The PDK used here is IHP SG13G2 with a modified .lib file: the timing, capacitance and power values were changed, while the .lef, .gds and wire RC files are unchanged. All results below are for the modified .lib, and differ from what the original PDK gives.

==> src/rtl/vote_ballot_collector.sv <==
// Ballot collector for the 4-voter tally: opens a session, gathers one vote per voter,
// and presents the ballot under valid/ready. Optional session timeout: VOTE_TIMEOUT_EN.
module vote_ballot_collector #(
   parameter int TIMEOUT = 255,
   parameter int CNT_W   = 8
) (
   input  logic       clk,
   input  logic       rst_n,
   input  logic       OPEN,
   input  logic [3:0] V,
   input  logic [3:0] S,
   output logic [3:0] I,
   output logic       BV,
   input  logic       BR,
   output logic [3:0] CAST,
   output logic       BUSY,
   output logic       ERR,
   output logic       TMO
);

   typedef enum logic [1:0] {ST_IDLE, ST_COLLECT, ST_PRESENT} state_e;

   state_e     state_q, state_d;
   logic [3:0] ballot_q, ballot_d;
   logic [3:0] cast_q, cast_d;
   logic       err_q, err_d;
   logic       tmo_q, tmo_d;
   logic       tmo_hit;

`ifdef VOTE_TIMEOUT_EN
   logic [CNT_W-1:0] cnt_q, cnt_d;

   always_comb begin
      cnt_d = cnt_q;
      if (state_q == ST_IDLE && OPEN) cnt_d = '0;
      else if (state_q == ST_COLLECT) cnt_d = cnt_q + 1'b1;
   end

   assign tmo_hit = (state_q == ST_COLLECT) && (cnt_q == CNT_W'(TIMEOUT - 1));

   always_ff @(posedge clk or negedge rst_n) begin
      if (!rst_n) cnt_q <= '0;
      else        cnt_q <= cnt_d;
   end
`else
   assign tmo_hit = 1'b0;
`endif

   always_comb begin
      state_d  = state_q;
      ballot_d = ballot_q;
      cast_d   = cast_q;
      err_d    = err_q;
      tmo_d    = tmo_q;
      case (state_q)
         ST_IDLE: begin
            if (OPEN) begin
               state_d  = ST_COLLECT;
               ballot_d = '0;
               cast_d   = '0;
               err_d    = 1'b0;
               tmo_d    = 1'b0;
            end
         end
         ST_COLLECT: begin
            // First vote wins; a repeat submit only raises the sticky error.
            for (int k = 0; k < 4; k++) begin
               if (S[k]) begin
                  if (!cast_q[k]) begin
                     ballot_d[k] = V[k];
                     cast_d[k]   = 1'b1;
                  end else begin
                     err_d = 1'b1;
                  end
               end
            end
            if (cast_d == 4'b1111) begin
               state_d = ST_PRESENT;
            end else if (tmo_hit) begin
               state_d = ST_PRESENT;
               tmo_d   = 1'b1;
            end
         end
         ST_PRESENT: begin
            if (BR) state_d = ST_IDLE;
         end
         default: state_d = ST_IDLE;
      endcase
   end

   always_ff @(posedge clk or negedge rst_n) begin
      if (!rst_n) begin
         state_q  <= ST_IDLE;
         ballot_q <= '0;
         cast_q   <= '0;
         err_q    <= 1'b0;
         tmo_q    <= 1'b0;
      end else begin
         state_q  <= state_d;
         ballot_q <= ballot_d;
         cast_q   <= cast_d;
         err_q    <= err_d;
         tmo_q    <= tmo_d;
      end
   end

   assign I    = ballot_q;
   assign BV   = (state_q == ST_PRESENT);
   assign BUSY = (state_q != ST_IDLE);
   assign CAST = cast_q;
   assign ERR  = err_q;
   assign TMO  = tmo_q;

endmodule

==> config.mk <==
export PLATFORM = ihp-sg13g2
export DESIGN_NAME = vote_ballot_collector
export DESIGN_NICKNAME = d
export VERILOG_FILES = /design/src/rtl/vote_ballot_collector.sv
export SDC_FILE = /design/constraint.sdc
export NUM_CORES = 1
export LEC_CHECK = 0
export BUFFER_PORTS_ARGS = -buffer_cell sg13g2_buf_1
export CAP_MARGIN = 10
export CORE_AREA = 20 20 83 86
export CTS_CLUSTER_SIZE = 7
export DETAILED_ROUTE_END_ITERATION = 8
export DIE_AREA = 0 0 103 106
export LIB_FILES = /design/modified/sg13g2_stdcell_typ_1p20V_25C.lib
export PLACE_DENSITY = 0.53
export SLEW_MARGIN = 20
export SYNTH_ARGS = -nofsm -noshare
export SYNTH_HDL_FRONTEND = slang
export SYNTH_SLANG_ARGS = --single-unit
export TNS_END_PERCENT = 10
==> constraint.sdc <==
create_clock -name clk -period 1.4 [get_ports clk]
set_clock_uncertainty 0.2 [all_clocks]
set_input_delay 0.07 -clock clk [delete_from_list [all_inputs] [get_ports clk]]
set_output_delay 0.07 -clock clk [all_outputs]
set_load 0.01 [all_outputs]
==> ihp-sg13g2_excerpts/config.mk <==
# Excerpt of ihp-sg13g2/config.mk
# The design's config.mk overrides what is set with ?=.
export DONT_USE_CELLS += \
sg13g2_lgcp_1 \
sg13g2_sighold \
sg13g2_slgcp_1 \
sg13g2_dfrbp_2
export MIN_ROUTING_LAYER    ?= Metal2
export MAX_ROUTING_LAYER    ?= Metal5
==> ihp-sg13g2_excerpts/tech.lef <==
# Excerpt of ihp-sg13g2/lef/sg13g2_tech.lef
LAYER Metal2
  TYPE ROUTING ;
  DIRECTION VERTICAL ;
  PITCH 0.48 ;
  WIDTH 0.20 ;
END Metal2
LAYER Metal3
  TYPE ROUTING ;
  DIRECTION HORIZONTAL ;
  PITCH 0.42 ;
  WIDTH 0.20 ;
END Metal3
LAYER Metal4
  TYPE ROUTING ;
  DIRECTION VERTICAL ;
  PITCH 0.48 ;
  WIDTH 0.20 ;
END Metal4
LAYER Metal5
  TYPE ROUTING ;
  DIRECTION HORIZONTAL ;
  PITCH 0.42 ;
  WIDTH 0.20 ;
END Metal5
# Excerpt of ihp-sg13g2/lef/sg13g2_stdcell.lef
SITE CoreSite
  CLASS CORE ;
  SIZE 0.48 BY 3.78 ;
END CoreSite
==> ihp-sg13g2_excerpts/setRC.tcl <==
# Excerpt of ihp-sg13g2/setRC.tcl
# kohm/um and pF/um, for estimates until the routed wires are extracted.
set_layer_rc -layer Metal2 -resistance 2.53519E-03 -capacitance 1.69121E-04
set_layer_rc -layer Metal3 -resistance 1.54329E-03 -capacitance 1.82832E-04
set_layer_rc -layer Metal4 -resistance 6.31424E-04 -capacitance 1.66454E-04
set_layer_rc -layer Metal5 -resistance 6.84051E-04 -capacitance 8.57431E-05
set_wire_rc -signal -resistance 2.07259E-03 -capacitance 1.73072E-04
set_wire_rc -clock -resistance 2.48603E-03 -capacitance 1.44812E-04
==> ihp-sg13g2_excerpts/modified/cells.lib <==
/* modified .lib: these are not the original PDK's values */
/* An excerpt, not the whole library; the values are the modified ones that the flow read. Cells:
   for some kinds of gate, the type with the most total area after synthesis of run 1. It also
   covers part of the worst setup path after synthesis of run 1. Some of that path's arcs have their
   delay table, with only the index points near the path's slews and loads. Of an arc's conditions,
   only those that set its delay on the path are kept. The other tables are samples, cut to their
   first index points. Other cells, attributes and tables are omitted. */
/* /design/modified/sg13g2_stdcell_typ_1p20V_25C.lib (modified) */
library (sg13g2_stdcell_typ_1p20V_25C) {
  delay_model : table_lookup;
  capacitive_load_unit (1,pf);
  leakage_power_unit : "1pW";
  time_unit : "1ns";
  voltage_unit : "1V";
  input_threshold_pct_fall : 50;
  input_threshold_pct_rise : 50;
  nom_voltage : 1.2;
  output_threshold_pct_fall : 50;
  output_threshold_pct_rise : 50;
  slew_lower_threshold_pct_fall : 20;
  slew_lower_threshold_pct_rise : 20;
  slew_upper_threshold_pct_fall : 80;
  slew_upper_threshold_pct_rise : 80;
  power_lut_template (POWER_7x7ds1) {
    variable_1 : input_transition_time;
    variable_2 : total_output_net_capacitance;
  }
  lu_table_template (TIMING_DELAY_7x7ds1) {
    variable_1 : input_net_transition;
    variable_2 : total_output_net_capacitance;
  }
  power_lut_template (passive_POWER_7x1ds1) {
    variable_1 : input_transition_time;
  }
  cell (sg13g2_a21o_1) {
    area : 12.7008;
    pin (X) {
      direction : "output";
      function : "((A1*A2)+B1)";
      timing () {
        related_pin : "A2";
        timing_sense : positive_unate;
        timing_type : combinational;
        when : "!B1";
        cell_rise (TIMING_DELAY_7x7ds1) {
          index_1 ("0.0966, 0.174, 0.3294");
          index_2 ("0.001, 0.0234");
          values ( \
            "0.196911, 0.3155", \
            "0.237426, 0.357843", \
            "0.298546, 0.422253" \
          );
        }
      }
    }
    pin (A1) {
      direction : "input";
      capacitance : 0.00334262;
    }
    pin (A2) {
      direction : "input";
      capacitance : 0.00345303;
    }
    pin (B1) {
      direction : "input";
      capacitance : 0.0032369;
    }
  }
  cell (sg13g2_a22oi_1) {
    area : 10.8486;
    cell_leakage_power : 77.7644;
    pin (Y) {
      direction : "output";
      function : "!((A1*A2)+(B1*B2))";
    }
    pin (A1) {
      direction : "input";
      capacitance : 0.00381744;
    }
    pin (A2) {
      direction : "input";
      capacitance : 0.0038077;
    }
    pin (B1) {
      direction : "input";
      capacitance : 0.00373658;
    }
    pin (B2) {
      direction : "input";
      capacitance : 0.00370893;
    }
  }
  cell (sg13g2_buf_8) {
    area : 23.5872;
    cell_leakage_power : 422.541;
    pin (X) {
      direction : "output";
      function : "A";
      timing () {
        related_pin : "A";
        timing_sense : positive_unate;
        timing_type : combinational;
        cell_rise (TIMING_DELAY_7x7ds1) {
          index_1 ("0.0186, 0.0966");
          index_2 ("0.001, 0.1872, 0.312");
          values ( \
            "0.0692793, 0.159602, 0.213997", \
            "0.116161, 0.207942, 0.262152" \
          );
        }
      }
    }
    pin (A) {
      direction : "input";
      capacitance : 0.00779486;
    }
  }
  cell (sg13g2_dfrbpq_1) {
    area : 48.9888;
    cell_leakage_power : 239.943;
    pin (Q) {
      direction : "output";
      function : "IQ";
      timing () {
        related_pin : "CLK";
        timing_sense : non_unate;
        timing_type : rising_edge;
        cell_rise (TIMING_DELAY_7x7ds1) {
          index_1 ("0.0186, 0.0966");
          index_2 ("0.0234, 0.039");
          values ( \
            "0.310178, 0.370821", \
            "0.363583, 0.424388" \
          );
        }
      }
    }
    pin (CLK) {
      direction : "input";
      capacitance : 0.00249271;
      internal_power () {
        rise_power (passive_POWER_7x1ds1) {
          index_1 ("0.0186, 0.0966");
          values ( \
            "0.0110468, 0.0106605" \
          );
        }
      }
    }
    pin (D) {
      direction : "input";
      capacitance : 0.00127766;
    }
    pin (RESET_B) {
      direction : "input";
      capacitance : 0.00457799;
    }
    ff (IQ,IQN) {
      clear : "RESET_B'";
      clocked_on : "CLK";
      next_state : "D";
    }
  }
  cell (sg13g2_inv_2) {
    area : 7.2576;
    cell_leakage_power : 83.131;
    pin (Y) {
      direction : "output";
      function : "!(A)";
      timing () {
        related_pin : "A";
        timing_sense : negative_unate;
        timing_type : combinational;
        cell_rise (TIMING_DELAY_7x7ds1) {
          index_1 ("0.0186, 0.0966");
          index_2 ("0.001, 0.0468, 0.078");
          values ( \
            "0.0257498, 0.121395, 0.183671", \
            "0.0484754, 0.182471, 0.247244" \
          );
        }
      }
    }
    pin (A) {
      direction : "input";
      capacitance : 0.0046534;
    }
  }
  cell (sg13g2_nand2_1) {
    area : 7.2576;
    cell_leakage_power : 45.4975;
    pin (Y) {
      direction : "output";
      function : "!(A*B)";
      timing () {
        related_pin : "A";
        timing_sense : negative_unate;
        timing_type : combinational;
        cell_rise (TIMING_DELAY_7x7ds1) {
          index_1 ("0.0186, 0.0966");
          index_2 ("0.001, 0.0234");
          values ( \
            "0.0245354, 0.0938091", \
            "0.047202, 0.139874" \
          );
        }
      }
    }
    pin (A) {
      direction : "input";
      capacitance : 0.00251076;
    }
    pin (B) {
      direction : "input";
      capacitance : 0.00259096;
    }
  }
  cell (sg13g2_nor2_2) {
    area : 10.8864;
    pin (Y) {
      direction : "output";
      function : "!(A+B)";
      timing () {
        related_pin : "A";
        timing_sense : negative_unate;
        timing_type : combinational;
        cell_fall (TIMING_DELAY_7x7ds1) {
          index_1 ("0.0966, 0.174, 0.3294");
          index_2 ("0.001, 0.0234");
          values ( \
            "0.0523122, 0.0984036", \
            "0.0675051, 0.128173", \
            "0.0878948, 0.171776" \
          );
        }
      }
    }
    pin (A) {
      direction : "input";
      capacitance : 0.00591939;
    }
    pin (B) {
      direction : "input";
      capacitance : 0.00571641;
    }
  }
  cell (sg13g2_nor2b_1) {
    area : 9.072;
    cell_leakage_power : 80.76;
    pin (Y) {
      direction : "output";
      function : "!(A+!B_N)";
      internal_power () {
        related_pin : "B_N";
        rise_power (POWER_7x7ds1) {
          index_1 ("0.0186, 0.0966, 0.174");
          index_2 ("0.001, 0.0234, 0.039");
          values ( \
            "0.00331804, 0.00344523, 0.00343615", \
            "0.00324227, 0.00340508, 0.00347632", \
            "0.00321691, 0.00336645, 0.00337164" \
          );
        }
      }
    }
    pin (A) {
      direction : "input";
      capacitance : 0.00298195;
    }
    pin (B_N) {
      direction : "input";
      capacitance : 0.00231125;
    }
  }
  cell (sg13g2_nor4_2) {
    area : 21.7728;
    pin (Y) {
      direction : "output";
      function : "!(A+B+C+D)";
      timing () {
        related_pin : "A";
        timing_sense : negative_unate;
        timing_type : combinational;
        cell_rise (TIMING_DELAY_7x7ds1) {
          index_1 ("0.0186, 0.0966, 0.174");
          index_2 ("0.001, 0.0468");
          values ( \
            "0.118988, 0.413142", \
            "0.146226, 0.440968", \
            "0.164046, 0.46187" \
          );
        }
      }
    }
    pin (A) {
      direction : "input";
      capacitance : 0.00587406;
    }
    pin (B) {
      direction : "input";
      capacitance : 0.0058315;
    }
    pin (C) {
      direction : "input";
      capacitance : 0.0057855;
    }
    pin (D) {
      direction : "input";
      capacitance : 0.00564465;
    }
  }
  cell (sg13g2_o21ai_1) {
    area : 9.072;
    cell_leakage_power : 72.1848;
    pin (Y) {
      direction : "output";
      function : "!((A1+A2)*B1)";
      timing () {
        related_pin : "A1";
        timing_sense : negative_unate;
        timing_type : combinational;
        cell_rise (TIMING_DELAY_7x7ds1) {
          index_1 ("0.0186, 0.0966");
          index_2 ("0.001, 0.0234");
          values ( \
            "0.0808782, 0.270589", \
            "0.115371, 0.309799" \
          );
        }
      }
      internal_power () {
        related_pin : "B1";
        rise_power (POWER_7x7ds1) {
          index_1 ("0.0186, 0.0966");
          index_2 ("0.001, 0.0234");
          values ( \
            "0.00146722, 0.00191215", \
            "0.00133435, 0.00170767" \
          );
        }
      }
    }
    pin (A1) {
      direction : "input";
      capacitance : 0.00411329;
    }
    pin (A2) {
      direction : "input";
      capacitance : 0.00407553;
    }
    pin (B1) {
      direction : "input";
      capacitance : 0.00391575;
    }
  }
  cell (sg13g2_or2_1) {
    area : 9.072;
    cell_leakage_power : 60.8944;
    pin (X) {
      direction : "output";
      function : "(A+B)";
      timing () {
        related_pin : "A";
        timing_sense : positive_unate;
        timing_type : combinational;
        cell_rise (TIMING_DELAY_7x7ds1) {
          index_1 ("0.0186, 0.0966, 0.174");
          index_2 ("0.001, 0.0234, 0.039");
          values ( \
            "0.06764, 0.146809, 0.198929", \
            "0.112236, 0.192034, 0.244217", \
            "0.140996, 0.221837, 0.273971" \
          );
        }
      }
    }
    pin (A) {
      direction : "input";
      capacitance : 0.00222187;
    }
    pin (B) {
      direction : "input";
      capacitance : 0.00206741;
    }
  }
  cell (sg13g2_tielo) {
    area : 7.2576;
    cell_leakage_power : 20.2468;
    pin (L_LO) {
      direction : "output";
      function : "0";
    }
  }
}
The following results are with the modified .lib, not the original.
Use of the excerpt's cells after synthesis of run 1 --
Cells by type:
- dfrbpq_1 | count 11, total area 538.9 um2
- o21ai_1 | count 13, total area 117.9 um2
- nor2b_1 | count 9, total area 81.6 um2
- a22oi_1 | count 6, total area 65.1 um2
- nand2_1 | count 8, total area 58.1 um2
- buf_8 | count 2, total area 47.2 um2
- nor2_2 | count 3, total area 32.7 um2
- nor4_2 | count 1, total area 21.8 um2
- or2_1 | count 2, total area 18.1 um2
- a21o_1 | count 1, total area 12.7 um2
- inv_2 | count 1, total area 7.3 um2
- tielo | count 1, total area 7.3 um2
- other types (6) | count 14, total area 128.8 um2
- all cells | count 72, total area 1137.4 um2

Worst setup path after synthesis of run 1, arc by arc --
OpenSTA, ideal clock, no wires.
Launch: path kind register to register, launch clock arrival 0.0000 ns
Arcs:
- dfrbpq_1 | pins CLK to Q, edge in and out rise to rise, slew at the input 0.0000 ns, fanout 7, load 0.0316 pF, arc delay 0.3292 ns
- nor2_2 | pins A to Y, edge in and out rise to fall, slew at the input 0.1903 ns, fanout 1, load 0.0059 pF, arc delay 0.0836 ns
- nor4_2 | pins A to Y, edge in and out fall to rise, slew at the input 0.0543 ns, fanout 2, load 0.0073 pF, arc delay 0.1721 ns
- a21o_1 | pins A2 to X, edge in and out rise to rise, slew at the input 0.1350 ns, fanout 1, load 0.0013 pF, arc delay 0.2184 ns
At the end point: data arrival time 0.8033 ns, required time 1.0291 ns, setup slack 0.2258 ns

The following results are with the modified .lib, not the original.
==> results of run 1 <==
==> flip-flops by register name (all words and copies together) (netlist names) <==
name	cells
CAST	4
I	4
state_q	2
ERR	1
==> report_power, final <==
part / internal (mW) / switching, mW
combinational: 0.157 / 0.232
sequential: 0.592 / 0.0909
clock: 0.0383 / 0.0692
total: 0.787 / 0.392
==> cells by family (layout without fill, tap and decap cells) <==
group                  Yosys count  count (layout)  synth area share
AO/OA/AOI/OAI                   22              22             0.188
buffers and inverters            4              33            0.0542
flip-flops                      11              11             0.474
other                            1               1           0.00638
AND/OR/NAND/NOR                 34              34             0.278
==> cells in the mapped netlist <==
cell type  count  share of area
nor2_2         3          0.029
inv_2          1         0.0064
o21ai_1       13           0.10
nor2b_2        1          0.011
or2_1          2          0.016
buf_8          2          0.041
nor4_2         1          0.019
buf_1          1         0.0064
a22oi_1        6          0.057
nand2b_2       1          0.013
nor2_1         3          0.019
nor2b_1        9          0.072
tielo          1         0.0064
nand2b_1       6          0.048
a21oi_1        2          0.016
dfrbpq_1      11           0.47
nand2_1        8          0.051
a21o_1         1          0.011
==> worst max-delay path: cells and delay by family <==
kind	cells	cell delay (ns)
buf+inv	2	0.56
compound gates	1	0.05
simple gates	2	0.44
==> worst min-delay path by stage <==
stage               slack [ns]  cells past startpoint  startpoint                endpoint
finish                    0.03                      4        V[3]        I[3]$_DFFE_PN0P_
global route              0.02                      4        V[3]        I[3]$_DFFE_PN0P_
CTS                       0.02                      4        V[3]        I[3]$_DFFE_PN0P_
detailed placement        0.15                      3          BR  state_q[1]$_DFFE_PN0P_
global placement          0.15                      3          BR  state_q[1]$_DFFE_PN0P_
floorplan                0.006                      0       rst_n     CAST[0]$_DFFE_PN0P_
==> layer usage <==
layer   part of all wire  global-route usage  routed length (microns)
Metal2              0.50              0.0736                     1250
Metal3              0.49              0.0592                     1220
Metal4            0.0024                   0                        6
Metal5                 0                   0                        0
==> what timing repair did <==
action                                  in CTS  in global routing
resized for setup                            0                  0
hold buffers                                 2                  0
hold endpoints to repair                     5                  0
endpoints found under the setup margin       0                  0
==> final cells by class <==
class | count | area (sq um) | share of cell area
Tie cell | 1 | 7.26 | 0.00539
Multi-Input combinational cell | 56 | 530 | 0.394
Timing Repair Buffer | 28 | 227 | 0.168
Sequential cell | 11 | 539 | 0.400
Clock buffer | 4 | 36.3 | 0.0270
Inverter | 1 | 7.26 | 0.00539
==> run metrics, run 1 <==
RSZ-0062 raised after global routing no; drt wl/cell around 25 microns; boundary pin count 24; H-tree depth 1; final layout net count between 100 and 150; r2r startpoint CAST[2]$_DFFE_PN0P_; pwr/cell area slightly below 900 nW/um^2; pre-CTS setup slack 0.154 ns; Setup WS post-layout approximately 0.11 ns; maximum VDD drop approximately 5.2 mV; initial antenna violation count 0; Setup TNS Final 0 ns; ratio of cells with drive above 1 in the final layout 0.139; Synth Instances 72; synthesized area approximately 1100 sq um; fin util 0.357; R2R Setup Slk about 0.13 ns; PortBufs 22; number of global-route vias before repair approximately 580; Bufs on Longest Clock Path 2; FILL cells approximately 270; final instance area about 1300 sq um; critical path type in2reg; total congestion overflow 0; first-pass GRT wire length 3770 microns; worst reg-to-reg path cell count 3; final wirelength between 2000 and 2500 microns; Tot Pwr roughly 1.2 mW; Final setup viols 0; Final Cycle Share 0.919; Critical Path Start OPEN; Pre-Repair DR Iteration Count 2; crit path DAT between 1 and 1.5 ns; pin count of the biggest net entering global routing 9; DIE AREA between 10000 and 15000 sq um; r2r endpoint state_q[1]$_DFFE_PN0P_; Seq cells post-synth 11; total track usage 0.0328; residual DRC count 0; Syn. warnings 1; WP data required approximately 1.2 ns; min Tclk post-route 1.29 ns; post-synthesis sequential area ratio 0.474; clock edge transition at the registers on the reported setup and hold paths ~0.08 ns; crit end category flip-flop; Rows 16; commonest non-fill, non-tap cell in the layout buf_1; Unique masters post-synth 18; ANT cells 0; Core Box Area about 3800 sq um; synthesis-to-layout area growth 18.3%; via count around 550; FMAX just under 800 MHz; number of tapcells 0; HPWL after DPL approximately 1900 microns; antenna viol nets, final 0; starting DRC count in detailed routing 29; hold crit path type in2reg; cell count after placement between 90 and 100; CTS tree done; Slew HR 0.872; Pleak around 57 nW; most frequent cells in the layout buf_1, o21ai_1, dfrbpq_1; setup bufs post-CTS 0; initial core utilization 0.301; status finished, final reports clean; CTS Buf Count 3; crit-path cells dlygate4sd3_1 > buf_1 > nor2_1 > or2_1 > a21oi_1; chip width 103 microns; Setup crit end state_q[0]$_DFFE_PN0P_; DP Area approximately 1300 sq um; Worst Path Max Fanout 5; GP Congestion around 0.51; worst skew pair latency between 0.2 and 0.25 ns; synthesized area per cell 15.8 sq um; TritonCTS sink count 11; Root Buffer buf_2; worst hold slack between 0.03 and 0.04 ns; Setup crit start kind input port; Fin. Hold Viols 0; max_cap viols 0; Largest stage delay, worst path roughly 0.45 ns; Worst-Margin Slew around 0.32 ns; Syn Nets 84; Final Max Slew Viols 0; vias per std cell 5.47; Die H 106 microns; Slowest cell on crit path dlygate4sd3_1; max-fanout violation count 0; post-route non-filler standard cell count a little over 100
Note: power is estimated with default switching activity, not from simulation.
==> run 2: changes to the inputs <==
--- a/config.mk
+++ b/config.mk
@@ -7,12 +7,15 @@
 export LEC_CHECK = 0
 export BUFFER_PORTS_ARGS = -buffer_cell sg13g2_buf_1
 export CAP_MARGIN = 10
+export CELL_PAD_IN_SITES_DETAIL_PLACEMENT = 1
+export CELL_PAD_IN_SITES_GLOBAL_PLACEMENT = 2
 export CORE_AREA = 20 20 83 86
 export CTS_CLUSTER_SIZE = 7
 export DETAILED_ROUTE_END_ITERATION = 8
 export DIE_AREA = 0 0 103 106
 export LIB_FILES = /design/modified/sg13g2_stdcell_typ_1p20V_25C.lib
-export PLACE_DENSITY = 0.53
+export PLACE_DENSITY = 0.77
+export SETUP_SLACK_MARGIN = 0.3
 export SLEW_MARGIN = 20
 export SYNTH_ARGS = -nofsm -noshare
 export SYNTH_HDL_FRONTEND = slang
The following results are with the modified .lib, not the original.
==> run metrics, run 2 (synthesis gave the netlist of run 1 again) <==
status finished, final reports clean; total track usage 0.0401; r2r startpoint CAST[3]$_DFFE_PN0P_; initial core utilization 0.301; hold crit path type in2async; FMAX between 800 and 900 MHz; register area roughly 550 sq um; antenna viol nets, final 0; chip width about 100 microns; Final Max Slew Viols 0; residual DRC count 0; Final Cycle Share 0.842; ANT cells 0; synthesis-to-layout area growth 33.0%; via count 635; Pleak between 50 and 60 nW; first-pass GRT wire length roughly 4600 microns; CTS tree done; clock edge transition at the registers on the reported setup and hold paths approximately 0.08 ns; RSZ-0062 raised after global routing yes; Core Box Area approximately 3800 sq um; FILL cells 281; GP Congestion slightly above 0.5; R2R Setup Slk around 0.22 ns; Tot Pwr 1.30 mW; fin util 0.401; number of global-route vias before repair approximately 700; vias per std cell ~5.4; crit path DAT just over 1 ns; Rows 16; max_cap viols 0; Pre-Repair DR Iteration Count 3; min Tclk post-route approximately 1.2 ns; max-fanout violation count 0; starting DRC count in detailed routing 46; commonest non-fill, non-tap cell in the layout buf_1; Fin. Hold Viols 0; most frequent cells in the layout buf_1, o21ai_1, buf_2; initial antenna violation count 0; Root Buffer buf_2; Setup crit start kind flip-flop; crit end category flip-flop; Bufs on Longest Clock Path 2; pwr/cell area ~860 nW/um^2; Final setup viols 0; worst reg-to-reg path cell count 4; r2r endpoint I[3]$_DFFE_PN0P_; CTS Buf Count 3; number of tapcells 0; DIE AREA between 10000 and 15000 sq um; maximum VDD drop 3.54 mV; H-tree depth 1; critical path type reg2reg; total congestion overflow 0; Die H 106 microns; final layout net count ~130; boundary pin count 24; PortBufs 22; area of the multi-input gates approximately 530 sq um; ratio of cells with drive above 1 in the final layout 0.220; final wirelength 2890 microns; TritonCTS sink count 11; worst skew pair latency around 0.21 ns; Slew HR 0.882; pin count of the biggest net entering global routing 8; HPWL after DPL between 2000 and 2500 microns; Worst-Margin Slew around 0.30 ns; Setup TNS Final 0 ns; Worst Path Max Fanout 5; WP data required about 1.2 ns; drt wl/cell roughly 24 microns
==> run 2: changes by cell type in the layout (fill, tap and decap cells not counted), sizes merged <==
| cell | delta |
|---|---|
| buf | +17 |
==> run 2: cell type report <==
type | instances | area share
sequential | 11 | 0.363
multi-input combinational | 56 | 0.353
timing repair buffer | 45 | 0.251
clock buffer | 4 | 0.0240
inverter | 1 | 0.00480
tie | 1 | 0.00480
==> run 2: worst max-delay path by stage <==
| stage | from | endpoint | depth (start not counted) |
|---|---|---|---|
| floorplan | state_q[1]$_DFFE_PN0P_ | state_q[1]$_DFFE_PN0P_ | 3 |
| global placement | state_q[1]$_DFFE_PN0P_ | ERR$_DFFE_PN0P_ | 4 |
| detailed placement | state_q[1]$_DFFE_PN0P_ | ERR$_DFFE_PN0P_ | 4 |
| CTS | CAST[2]$_DFFE_PN0P_ | state_q[1]$_DFFE_PN0P_ | 3 |
| global route | CAST[3]$_DFFE_PN0P_ | I[3]$_DFFE_PN0P_ | 4 |
| finish | CAST[3]$_DFFE_PN0P_ | I[3]$_DFFE_PN0P_ | 4 |
==> run 2: power breakdown <==
part / switching (mW) / internal, mW
clock: 0.0657 / 0.0382
sequential: 0.0819 / 0.608
combinational: 0.286 / 0.217
total: 0.434 / 0.863
==> run 2: through the flow <==
stage	instances	worst slack (ns)	cell area, sq um	hold WS, ns
finish	118	0.221	1510	0.0162
global placement	95	0.195	1300	0.164
CTS	118	0.217	1510	0.0196
global route	118	0.161	1510	0.0131
detailed placement	95	0.150	1300	0.146
floorplan	72	0.305	1140	0.00581
==> run 2: routing by layer <==
| metal | up-vias | part of all wire | GRT usage | wire length, microns |
|---|---|---|---|---|
| Metal5 | - | 0 | 0 | 0 |
| Metal1 | 344 | - | - | - |
| Metal2 | 291 | 0.56 | 0.105 | 1630 |
| Metal3 | 0 | 0.44 | 0.0619 | 1260 |
| Metal4 | 0 | 0 | 0 | 0 |
==> run 2: worst max-delay path, cell delays in order, from the launching register on <==
cell and delay, ns:
dfrbpq_2 0.33, buf_2 0.12, nand2b_1 0.08, a22oi_1 0.13, o21ai_1 0.14
==> run 2: timing repair <==
action,in CTS,in global routing
gates resized for setup,5,2
endpoints found under the hold margin,3,0
setup buffers,17,0
hold buffers,2,0
pin swaps,4,1
cloned,0,0
endpoints found under the setup margin,13,16
